### config.mk
export PLATFORM = ihp-sg13g2
export DESIGN_NAME = wb_stage
export DESIGN_NICKNAME = d
export VERILOG_FILES = /design/src/rtl/wb_stage.sv
export SDC_FILE = /design/constraint.sdc
export NUM_CORES = 1
export LEC_CHECK = 0
export BUFFER_PORTS_ARGS = -buffer_cell sg13g2_buf_2
export CELL_PAD_IN_SITES_DETAIL_PLACEMENT = 0
export CELL_PAD_IN_SITES_GLOBAL_PLACEMENT = 2
export CORE_MARGIN = 24
export CORE_UTILIZATION = 38
export CTS_CLUSTER_DIAMETER = 120
export DETAILED_ROUTE_END_ITERATION = 16
export HOLD_SLACK_MARGIN = 0.03
export PLACE_DENSITY = 0.89
export SYNTH_ARGS = -nofsm -noshare
export SYNTH_HDL_FRONTEND = slang
export SYNTH_SLANG_ARGS = --single-unit
### constraint.sdc
create_clock -name clk -period 1.05 [get_ports clk]
set_input_delay 0.0525 -clock clk [delete_from_list [all_inputs] [get_ports clk]]
set_output_delay 0.0525 -clock clk [all_outputs]
set_load 0.03 [all_outputs]
### src/rtl/wb_stage.sv
// rtl/wb_stage.sv - MEM/WB pipeline register and writeback stage (optional macro: WB_RETIRE_CNT_EN)
module wb_stage #(
  parameter int              XLEN    = 32,
  parameter logic [XLEN-1:0] RST_PC4 = 32'h0000_0004
) (
  input  logic            clk,
  input  logic            rst,
  input  logic            tick_tock,
  input  logic            stall,
  input  logic            flush,
  input  logic            mem_valid,
  input  logic            mem_regwrite,
  input  logic [4:0]      mem_rd,
  input  logic [1:0]      mem_wbsel,
  input  logic [2:0]      mem_funct3,
  input  logic [1:0]      mem_addr_lo,
  input  logic [XLEN-1:0] mem_alu,
  input  logic [XLEN-1:0] mem_load,
  input  logic [XLEN-1:0] mem_pc4,
  input  logic [XLEN-1:0] mem_imm,
  output logic [4:0]      writereg_addr,
  output logic [XLEN-1:0] writedata,
  output logic            regwrite,
  output logic            wb_valid,
  output logic            misalign_err
`ifdef WB_RETIRE_CNT_EN
  ,
  output logic [31:0]     retire_count
`endif
);

  localparam logic [1:0] WB_ALU  = 2'b00;
  localparam logic [1:0] WB_LOAD = 2'b01;
  localparam logic [1:0] WB_PC4  = 2'b10;
  localparam logic [1:0] WB_IMM  = 2'b11;

  logic            cap;
  logic            wb_valid_q;
  logic            wb_regwrite_q;
  logic [4:0]      wb_rd_q;
  logic [1:0]      wb_wbsel_q;
  logic [2:0]      wb_funct3_q;
  logic [1:0]      wb_addr_lo_q;
  logic [XLEN-1:0] wb_alu_q;
  logic [XLEN-1:0] wb_load_q;
  logic [XLEN-1:0] wb_pc4_q;
  logic [XLEN-1:0] wb_imm_q;
  logic            misalign_err_q;

  logic [7:0]      load_byte;
  logic [15:0]     load_half;
  logic [XLEN-1:0] load_fmt;
  logic            load_misaligned;
  logic            load_illegal;
  logic            load_fault;

  // The stage only moves on the capture phase, and a stall freezes it even then.
  assign cap = tick_tock & ~stall;

  // Pipeline register: a flush drops the incoming instruction to a bubble.
  always_ff @(posedge clk or negedge rst) begin
    if (!rst) begin
      wb_valid_q    <= 1'b0;
      wb_regwrite_q <= 1'b0;
      wb_rd_q       <= '0;
      wb_wbsel_q    <= '0;
      wb_funct3_q   <= '0;
      wb_addr_lo_q  <= '0;
      wb_alu_q      <= '0;
      wb_load_q     <= '0;
      wb_pc4_q      <= RST_PC4;
      wb_imm_q      <= '0;
    end else if (cap) begin
      if (flush) begin
        wb_valid_q    <= 1'b0;
        wb_regwrite_q <= 1'b0;
      end else begin
        wb_valid_q    <= mem_valid;
        wb_regwrite_q <= mem_regwrite;
        wb_rd_q       <= mem_rd;
        wb_wbsel_q    <= mem_wbsel;
        wb_funct3_q   <= mem_funct3;
        wb_addr_lo_q  <= mem_addr_lo;
        wb_alu_q      <= mem_alu;
        wb_load_q     <= mem_load;
        wb_pc4_q      <= mem_pc4;
        wb_imm_q      <= mem_imm;
      end
    end
  end

  // Lane extraction and fault detection for the registered load.
  always_comb begin
    load_byte       = wb_load_q[7:0];
    load_half       = wb_addr_lo_q[1] ? wb_load_q[31:16] : wb_load_q[15:0];
    load_fmt        = '0;
    load_misaligned = 1'b0;
    load_illegal    = 1'b0;
    case (wb_addr_lo_q)
      2'd0:    load_byte = wb_load_q[7:0];
      2'd1:    load_byte = wb_load_q[15:8];
      2'd2:    load_byte = wb_load_q[23:16];
      default: load_byte = wb_load_q[31:24];
    endcase
    case (wb_funct3_q)
      3'b000: load_fmt = {{(XLEN-8){load_byte[7]}}, load_byte};
      3'b100: load_fmt = {{(XLEN-8){1'b0}}, load_byte};
      3'b001: begin
        load_fmt        = {{(XLEN-16){load_half[15]}}, load_half};
        load_misaligned = wb_addr_lo_q[0];
      end
      3'b101: begin
        load_fmt        = {{(XLEN-16){1'b0}}, load_half};
        load_misaligned = wb_addr_lo_q[0];
      end
      3'b010: begin
        load_fmt        = wb_load_q;
        load_misaligned = (wb_addr_lo_q != 2'd0);
      end
      default: load_illegal = 1'b1;
    endcase
  end

  // Only the load source can fault; other sources ignore funct3/addr_lo.
  assign load_fault = (wb_wbsel_q == WB_LOAD) & (load_misaligned | load_illegal);

  // Writeback source select; a faulting load writes zero.
  always_comb begin
    writedata = wb_alu_q;
    case (wb_wbsel_q)
      WB_ALU:  writedata = wb_alu_q;
      WB_LOAD: writedata = load_fault ? '0 : load_fmt;
      WB_PC4:  writedata = wb_pc4_q;
      WB_IMM:  writedata = wb_imm_q;
      default: writedata = wb_alu_q;
    endcase
  end

  assign writereg_addr = wb_rd_q;
  assign wb_valid      = wb_valid_q;
  assign regwrite      = wb_valid_q & wb_regwrite_q & (wb_rd_q != 5'd0) & ~load_fault;

  // Sticky fault flag, set as the faulting load leaves the stage.
  always_ff @(posedge clk or negedge rst) begin
    if (!rst) begin
      misalign_err_q <= 1'b0;
    end else if (cap && wb_valid_q && load_fault) begin
      misalign_err_q <= 1'b1;
    end
  end

  assign misalign_err = misalign_err_q;

`ifdef WB_RETIRE_CNT_EN
  logic [31:0] retire_count_q;

  // Count clean instructions as they leave; bubbles (incl. flushed ones) never count.
  always_ff @(posedge clk or negedge rst) begin
    if (!rst) begin
      retire_count_q <= '0;
    end else if (cap && wb_valid_q && !load_fault && (retire_count_q != 32'hFFFF_FFFF)) begin
      retire_count_q <= retire_count_q + 32'd1;
    end
  end

  assign retire_count = retire_count_q;
`endif

endmodule

==> flow_summary.yaml, run 1 <==
run_status:
  status: "finished, violations left"
  violations: "max-fanout violations, negative setup slack"
sta:
  slew-limit-headroom_pct: 89.2
  finalSetupTns_ps: -15110
  slew_violations: 0
  setup_viol: 34
  worst_slew_pin_slew_ps: 271
  min_period_over_period_pct: 150
  fmax_mhz: 637
  clock_skew_ps: 6.53
  finalHoldViolCount: 0
  finalCriticalPeriod_ps: 1570
  drv_fanout: 1
  rsz0062_at_grt: "true"
  setup_slack_ps: -521
yosys:
  yosysUniqueCellTypes: 26
  synth_top_area_share_pct: 57.4
  synthSimpleGateAreaFrac_pct: 2.91
  syn_area_um2: 12200
  synthCells: 507
  synth-xor-area-share_pct: 0
  syn_nets: 654
  ys_top_cells_by_count: "mux2_1 (180), dfrbpq_1 (143), o21ai_1 (35), a22oi_1 (33), a21oi_1 (18)"
  ys_ff_latch: 143
  synthMuxAreaShare_pct: 26.8
  synth.most_common_cell: "mux2_1"
  synth_comb_area_leader: "multiplexers"
  synth_top_area_cell: "dfrbpq_1"
  yosysSeqAreaShare_pct: 57.4
  yosysWarnings: 1
  synth.avg_cell_area_um2: 24.1
  synth_compound_area_share_pct: 8.89
  synthFlopType: "dfrbpq_1"
  ys_top_cells_by_area: "dfrbpq_1 (57%), mux2_1 (27%), a22oi_1 (2.9%)"
floorplan:
  rows: 46
  core_area_um2: 31100
  die_w_um: 227
  n_tap_cell: 0
  fp.dieArea_um2: 51600
  start_util_pct: 39.2
  dieHeight_um: 227
  io-pin-count: 187
setup_path:
  worstSetupStartpointType: "flop"
  crit_arrival_ps: 1520
  crit_type: "flop to output pin"
  ff2ff_setup_slack_ps: -30
  required_ps: 1000
  end_kind: "output pin"
  cp_max_fo: 5
final_layout:
  diodes: 0
  drive_gt1_share_pct: 34.2
  syn2layout_area_growth_pct: 57.4
  final_nets: 1136
  post-route-cell-area_um2: 19200
route:
  vias: 5962
  drcViolationCount: 0
  avgRoutedWirePerCell_um: 33.5
  detail-route-antenna-nets: 0
  drt_iter0_drc: 257
  drt-vias-per-instance: 5.95
  first_pass_iters: 5
  wirelength_um: 33600
grt:
  metal4_usage_pct: 0.527
  grt_pass1_wl_um: 49700
  grt_max_degree: 17
  metal3_usage_pct: 13.4
  use_metal2_pct: 21.4
  gr-total-overflow: 0
  antenna_found_initial: 0
  top_usage_layer: "Metal2"
  grt_pass1_vias: 6541
  track_usage_pct: 8.62
power_and_ir_drop:
  irDropWorstVdd_mv: 18.2
  leakage_nw: 955
  power_density_nw_per_um2: 1030
  finalPower_mw: 19.7
place:
  postPlaceCellArea_um2: 14900
  dpl.hpwl_um: 25500
  numPortBuffers: 186
  globalplace.congestion: 0.578
clocking:
  numCtsBuffers: 49
  cts.clk_slew.worst_paths_ps: 30
  worstSkewPairLatency_ps: 370
  cts_buffer_depth: 3
  cts_root_buf: "buf_8"
  clock_sinks: 143
  tritoncts: "built"
  h-tree-depth: 5
min_path:
  hp-class: "primary input to flop"
run:
  drv_cap: 0
[power by group]
| group | internal (mW) | switching, mW |
|---|---|---|
| Combinational | 2.22 | 1.93 |
| Clock | 4.55 | 1.99 |
| Sequential | 8.59 | 0.446 |
[per-stage QoR]
step                      setup WS [ps]  utilization (%)  hold slack, ps  std cells
final                              -521             61.7            80.4       1002
after global routing               -628             61.7            67.2       1002
after CTS                          -527             61.5            39.9       1002
after detailed placement           -171             47.8             203        781
after global placement             -103             47.7             190        778
after floorplan                   -92.4                -             125        507
[per-layer routing]
layer / up-vias / wire [um] / part of all wire, %
Metal5: - / 0 / 0
Metal4: 0 / 1270 / 3.8
Metal3: 143 / 14600 / 44
Metal2: 2831 / 17700 / 53
Metal1: 2988 / - / -
[layout by cell type, fill, tap and decap left out, types with 2 or more instances in the layout]
cell / synthesis / final
nand2b_1: 3 / 2
nand3_1: 3 / 3
a22oi_1: 33 / 33
buf_8: 9 / 67
a221oi_1: 16 / 16
inv_1: 2 / 17
buf_16: 0 / 16
o21ai_1: 35 / 35
nor2b_1: 11 / 8
buf_1: 15 / 65
a21oi_2: 1 / 17
dfrbpq_1: 143 / 139
nand3b_1: 2 / 2
nor2_2: 0 / 3
or2_1: 2 / 2
mux2_1: 180 / 180
a21oi_1: 18 / 2
dlygate4sd3_1: 0 / 146
dfrbpq_2: 0 / 4
buf_4: 2 / 10
buf_2: 14 / 216
nand2_1: 3 / 3
nor2_1: 6 / 3
nor2b_2: 1 / 4
[cells by family after synthesis]
family | Yosys count
AOI/OAI and AO/OA | 103
buffers and inverters | 43
and+or+nand+nor | 38
DFF | 143
muxes | 180
[critical path, stage by stage, from the launching register on]
cell and delay [ps]:
dfrbpq_2 210, mux2_1 160, nand3b_1 160, a21oi_2 140
buf_2 120, a221oi_1 60, o21ai_1 150, buf_2 150
[final timing paths]
check	from	endpoint	depth (start not counted)
min reg2reg	misalign_err	misalign_err	1
max reg2reg	wb_funct3_q[0]	misalign_err	9
min in group asynchronous	rst	wb_alu_q[2]	2
min	tick_tock	misalign_err	5
max in group asynchronous	rst	wb_load_q[5]	6
max	wb_addr_lo_q[1]	writedata[8]	7
[sequential cells by signal, summed over array words and instances (netlist names)]
signal and flops:
wb_load_q 32, wb_regwrite_q 1, wb_addr_lo_q 2, wb_imm_q 32
wb_valid 1, wb_funct3_q 3, wb_alu_q 32, wb_pc4_q 32
writereg_addr 5, wb_wbsel_q 2, misalign_err 1
[timing repair]
item,in CTS,in global routing
resized for setup,39,20
hold buffers,146,0
setup buffers,13,1
pin swaps,28,18
endpoints found under the setup margin,34,52
endpoints found under the hold margin,145,0
[area by class of cell]
class	count	area (um^2)
multi-input combinational	321	4840
clock buffer	49	1500
fill	1453	11900
sequential	143	7010
timing repair buffer	471	5760
clock inverter	15	81.6
inverter	3	18.1
No activity file was read; power rests on OpenSTA's default activity.
==> inputs of run 2 (changes only) <==
==> constraint.sdc (replaced) <==
create_clock -name clk -period 1.8 [get_ports clk]
set_input_delay 0.09 -clock clk [delete_from_list [all_inputs] [get_ports clk]]
set_output_delay 0.09 -clock clk [all_outputs]
set_load 0.03 [all_outputs]
==> flow_summary.yaml, run 2 (synthesized netlist as in run 1, its figures left out) <==
route:
  avgRoutedWirePerCell_um: 35.1
  wl_metal3_um: 14100
  first_pass_iters: 4
  vias: 5714
  drcViolationCount: 0
  drt-vias-per-instance: 6.01
  drt_iter0_drc: 316
  detail-route-antenna-nets: 0
  wirelength_um: 33300
  drt-metal2-wl_um: 18200
  dr.max_layer_used: "Metal4"
  route.metal4.wl_um: 1070
sta:
  fmax_mhz: 592
  min_period_over_period_pct: 93.9
  slew-limit-headroom_pct: 86.2
  setup_viol: 0
  rsz0062_at_grt: "true"
  finalHoldViolCount: 0
  worst_slew_pin_slew_ps: 345
  drv_fanout: 1
  slew_violations: 0
  finalCriticalPeriod_ps: 1690
  clock_skew_ps: 7.82
floorplan:
  start_util_pct: 39.2
  rows: 46
  io-pin-count: 187
  core_area_um2: 31100
  fp.dieArea_um2: 51600
  die_w_um: 227
  dieHeight_um: 227
  n_tap_cell: 0
setup_path:
  required_ps: 1710
  crit_chain: "mux2_1 -> nand3b_1 -> buf_1 -> a21oi_2 -> a221oi_1 -> o21ai_1 -> buf_2"
  worstSetupStartpointType: "flop"
  crit_slowest_cell: "dfrbpq_2"
  crit_arrival_ps: 1600
  end_kind: "output pin"
  ff2ff_setup_slack_ps: 670
  cp_max_fo: 8
  crit_type: "flop to output pin"
  critical-path-max-stage-delay_ps: 220
grt:
  antenna_found_initial: 0
  grt_pass1_wl_um: 48600
  track_usage_pct: 8.55
  gr-total-overflow: 0
  grt_max_degree: 17
  grt_pass1_vias: 6288
power_and_ir_drop:
  leakage_nw: 994
  finalPower_mw: 11.2
  irDropWorstVdd_mv: 14.1
  p_int_mw: 8.73
  clock_power_share_pct: 34.2
  seqPwrFrac_pct: 47.0
  swShare_pct: 22.2
  power_density_nw_per_um2: 621
  pwr-share-comb_pct: 18.8
  p_sw_mw: 2.49
clocking:
  worstSkewPairLatency_ps: 370
  numCtsBuffers: 49
  cts_root_buf: "buf_8"
  clock_sinks: 143
  cts_buffer_depth: 3
  tritoncts: "built"
  cts.clk_slew.worst_paths_ps: 30
  h-tree-depth: 5
final_layout:
  drive_gt1_share_pct: 27.7
  diodes: 0
  fillers: 1532
  post-route-cell-area_um2: 18100
  multi_input_area_um2: 4710
  register_area_um2: 7010
  syn2layout_area_growth_pct: 48.1
  final_common_cell: "buf_2"
  final_nets: 1084
  stdcell_count: 950
  layout_common_cells: "buf_2 (203), mux2_1 (180), dlygate4sd3_1 (145)"
min_path:
  hp-class: "primary input to asynchronous set/reset pin"
run:
  drv_cap: 0
place:
  numPortBuffers: 186
  placed_cells: 733
  globalplace.congestion: 0.578
  postPlaceCellArea_um2: 14000
  dpl.hpwl_um: 25200
run_status:
  status: "finished, violations left"
  violations: "max-fanout violations"
run 2: changes by cell type in the layout (fill, tap and decap cells not counted), moves of 3 or more:
cell and delta:
nor2b_1 +3, a21oi_1 +16, buf_4 -8, buf_8 -33, nor2_2 -3, a21oi_2 -16, nor2b_2 -3, buf_1 +3
buf_2 -13, nor2_1 +3
run 2: what timing repair did:
action	in CTS	in global routing
hold buffers	145	0
gates resized for setup	0	11
hold endpoints to repair	143	0
endpoints found under the setup margin	0	27
setup buffers	0	8
run 2: power groups by stage:
stage / Combinational (mW) / Sequential, mW / Clock, mW
final: 2.11 / 5.27 / 3.83
after global routing: 2.27 / 5.32 / 4.02
after CTS: 2.09 / 5.27 / 3.85
after detailed placement: 1.88 / 5.30 / 0
after global placement: 1.87 / 5.29 / 0
after floorplan: 1.21 / 5.21 / 0
run 2: worst max-delay path, delay by kind of cell (launching register included):
kind / cells / cell delay (ps)
AND/OR/NAND/NOR: 1 / 150
buffers and inverters: 2 / 250
AO/OA/AOI/OAI: 3 / 440
multiplexers: 1 / 170
flip-flops: 1 / 220
run 2: final cells by class:
cell class	instances	share of cell area [%]
clock buffer	49	8.32
clock inverter	15	0.452
inverter	3	0.100
multi-input combinational	321	26.1
sequential	143	38.8
timing repair buffer	419	26.3
run 2: layer usage:
| metal | track usage (%) | vias up |
|---|---|---|
| Metal2 | 21.8 | 2711 |
| Metal1 | - | 2884 |
| Metal3 | 13.1 | 119 |
| Metal4 | 0.187 | 0 |
| Metal5 | 0 | - |
run 2: final timing paths:
kind | from | to | depth (start not counted)
worst max-delay path | wb_addr_lo_q[1] | writedata[8] | 7
worst min-delay path | rst | wb_pc4_q[29] | 2
worst max register to register | wb_wbsel_q[0] | misalign_err | 5
worst min register to register | misalign_err | misalign_err | 1
max in group asynchronous | rst | wb_load_q[8] | 3
min in group clk | mem_pc4[2] | wb_pc4_q[2] | 3
run 2: through the flow:
step                setup WS [ps]  util, %  TNS [ps]  hold WS (ps)
floorplan                     598        -         0           162
global placement              391     45.1         0           232
detailed placement            308     45.1         0           238
CTS                          38.2     57.8         0           139
global route                -35.4     58.1      -171           161
finish                        110     58.1         0           153
==> inputs of run 3 (changes only) <==
--- a/config.mk
+++ b/config.mk
@@ -14,6 +14,7 @@
 export DETAILED_ROUTE_END_ITERATION = 16
 export HOLD_SLACK_MARGIN = 0.03
 export PLACE_DENSITY = 0.89
+export RECOVER_POWER = 100
 export SYNTH_ARGS = -nofsm -noshare
 export SYNTH_HDL_FRONTEND = slang
 export SYNTH_SLANG_ARGS = --single-unit
==> flow_summary.yaml, run 3 (synthesized netlist as in run 1, its figures left out) <==
floorplan:
  io-pin-count: 187
  n_tap_cell: 0
  core_area_um2: 31100
  rows: 46
  dieHeight_um: 227
  die_w_um: 227
  start_util_pct: 39.2
  fp.dieArea_um2: 51600
final_layout:
  multi_input_area_um2: 4700
  diodes: 0
  final_common_cell: "buf_2"
  fillers: 1540
  syn2layout_area_growth_pct: 47.5
  layout_common_cells: "buf_2 (182), mux2_1 (180), dlygate4sd3_1 (145)"
  register_area_um2: 7010
  drive_gt1_share_pct: 25.1
  final_nets: 1084
route:
  drcViolationCount: 0
  detail-route-antenna-nets: 0
  avgRoutedWirePerCell_um: 35.0
  first_pass_iters: 4
  wirelength_um: 33300
  drt_iter0_drc: 327
  vias: 5730
  drt-vias-per-instance: 6.03
setup_path:
  end_kind: "output pin"
  worstSetupStartpointType: "flop"
  cp.buffers_inverters: 2
  crit_arrival_ps: 1600
  r2r-start: "wb_wbsel_q[0]"
  critical-path-max-stage-delay_ps: 220
  cp.depth: 7
  cp_top_family: "compound AO/OA/AOI/OAI gates"
  ff2ff_setup_slack_ps: 670
  reg2regPathDepth: 5
  crit_chain: "mux2_1 -> nand3b_1 -> buf_1 -> a21oi_2 -> a221oi_1 -> o21ai_1 -> buf_2"
  crit_slowest_cell: "dfrbpq_2"
  cp_max_fo: 8
  required_ps: 1710
  r2r_end: "misalign_err"
  crit_type: "flop to output pin"
min_path:
  hp-class: "primary input to flop"
  hp-start: "mem_pc4[2]"
  min_to: "wb_pc4_q[2]"
  hold_depth: 3
sta:
  fmax_mhz: 592
  slew_violations: 0
  worst_slew_pin_slew_ps: 344
  rsz0062_at_grt: "true"
  slew-limit-headroom_pct: 86.3
  setup_viol: 0
  finalHoldViolCount: 0
  min_period_over_period_pct: 93.8
  clock_skew_ps: 6.75
  drv_fanout: 1
  finalCriticalPeriod_ps: 1690
  finalSetupTns_ps: 0
clocking:
  h-tree-depth: 5
  cts_root_buf: "buf_8"
  tritoncts: "built"
  clock_sinks: 143
  worstSkewPairLatency_ps: 370
  numCtsBuffers: 49
  cts_buffer_depth: 3
  cts.clk_slew.worst_paths_ps: 30
place:
  dpl.hpwl_um: 25200
  globalplace.congestion: 0.578
  numPortBuffers: 186
power_and_ir_drop:
  irDropWorstVdd_mv: 14.0
  leakage_nw: 995
  power_density_nw_per_um2: 621
  finalPower_mw: 11.2
run:
  drv_cap: 0
grt:
  antenna_found_initial: 0
  track_usage_pct: 8.55
  grt_pass1_vias: 6288
  grt_max_degree: 17
  gr-total-overflow: 0
  grt_pass1_wl_um: 48600
run_status:
  status: "finished, violations left"
  violations: "max-fanout violations"
run 3: worst register-to-register path: stages, from the launching register on:
cell	delay [ps]
dfrbpq_1	180
inv_1	100
buf_1	180
nor4_1	350
nand3_1	140
nand2b_1	50
run 3: worst max-delay path by stage:
stage               startpoint  slack (ps)       endpoint
2_1_floorplan   wb_funct3_q[0]         600  writedata[21]
3_3_place_gp         tick_tock         390   wb_imm_q[29]
3_5_place_dp         tick_tock         310   wb_pc4_q[15]
4_1_cts        wb_addr_lo_q[1]          40   writedata[0]
5_1_grt         wb_funct3_q[0]         -40  writedata[16]
6_report       wb_addr_lo_q[1]         110   writedata[9]
run 3: layout make-up:
type                       instances  area share, %
clock inverter                    15          0.453
sequential                       143           38.9
clock buffer                      49           8.35
inverter                           3          0.101
multi-input combinational        321           26.1
timing repair buffer             419           26.1
run 3: layer usage:
layer	GRT usage, %	up-vias	routed length, um
Metal1	-	2887	-
Metal2	21.8	2710	18000
Metal3	13.1	133	14100
Metal4	0.187	0	1110
Metal5	0	-	0
run 3: what timing repair did:
action	4_1_cts	5_1_grt
endpoints found under the hold margin	143	0
setup buffers	0	8
hold buffers	145	0
endpoints found under the setup margin	0	27
gates resized for setup	0	11
run 3: metrics by stage:
| step | area (um^2) | setup slack (ps) | cells | hold WS (ps) | utilization [%] |
|---|---|---|---|---|---|
| 4_1_cts | 18000 | 38.2 | 942 | 139 | 57.8 |
| 3_5_place_dp | 14000 | 308 | 733 | 238 | 45.1 |
| 3_3_place_gp | 14000 | 391 | 732 | 232 | 45.1 |
| 2_1_floorplan | 12200 | 598 | 507 | 162 | - |
| 6_report | 18000 | 112 | 950 | 227 | 57.9 |
| 5_1_grt | 18000 | -35.4 | 950 | 177 | 57.9 |
run 3: power breakdown:
group / switching [mW] / internal, mW / total (mW)
clock network: 1.17 / 2.66 / 3.83
registers: 0.263 / 5.01 / 5.27
logic: 1.05 / 1.04 / 2.09
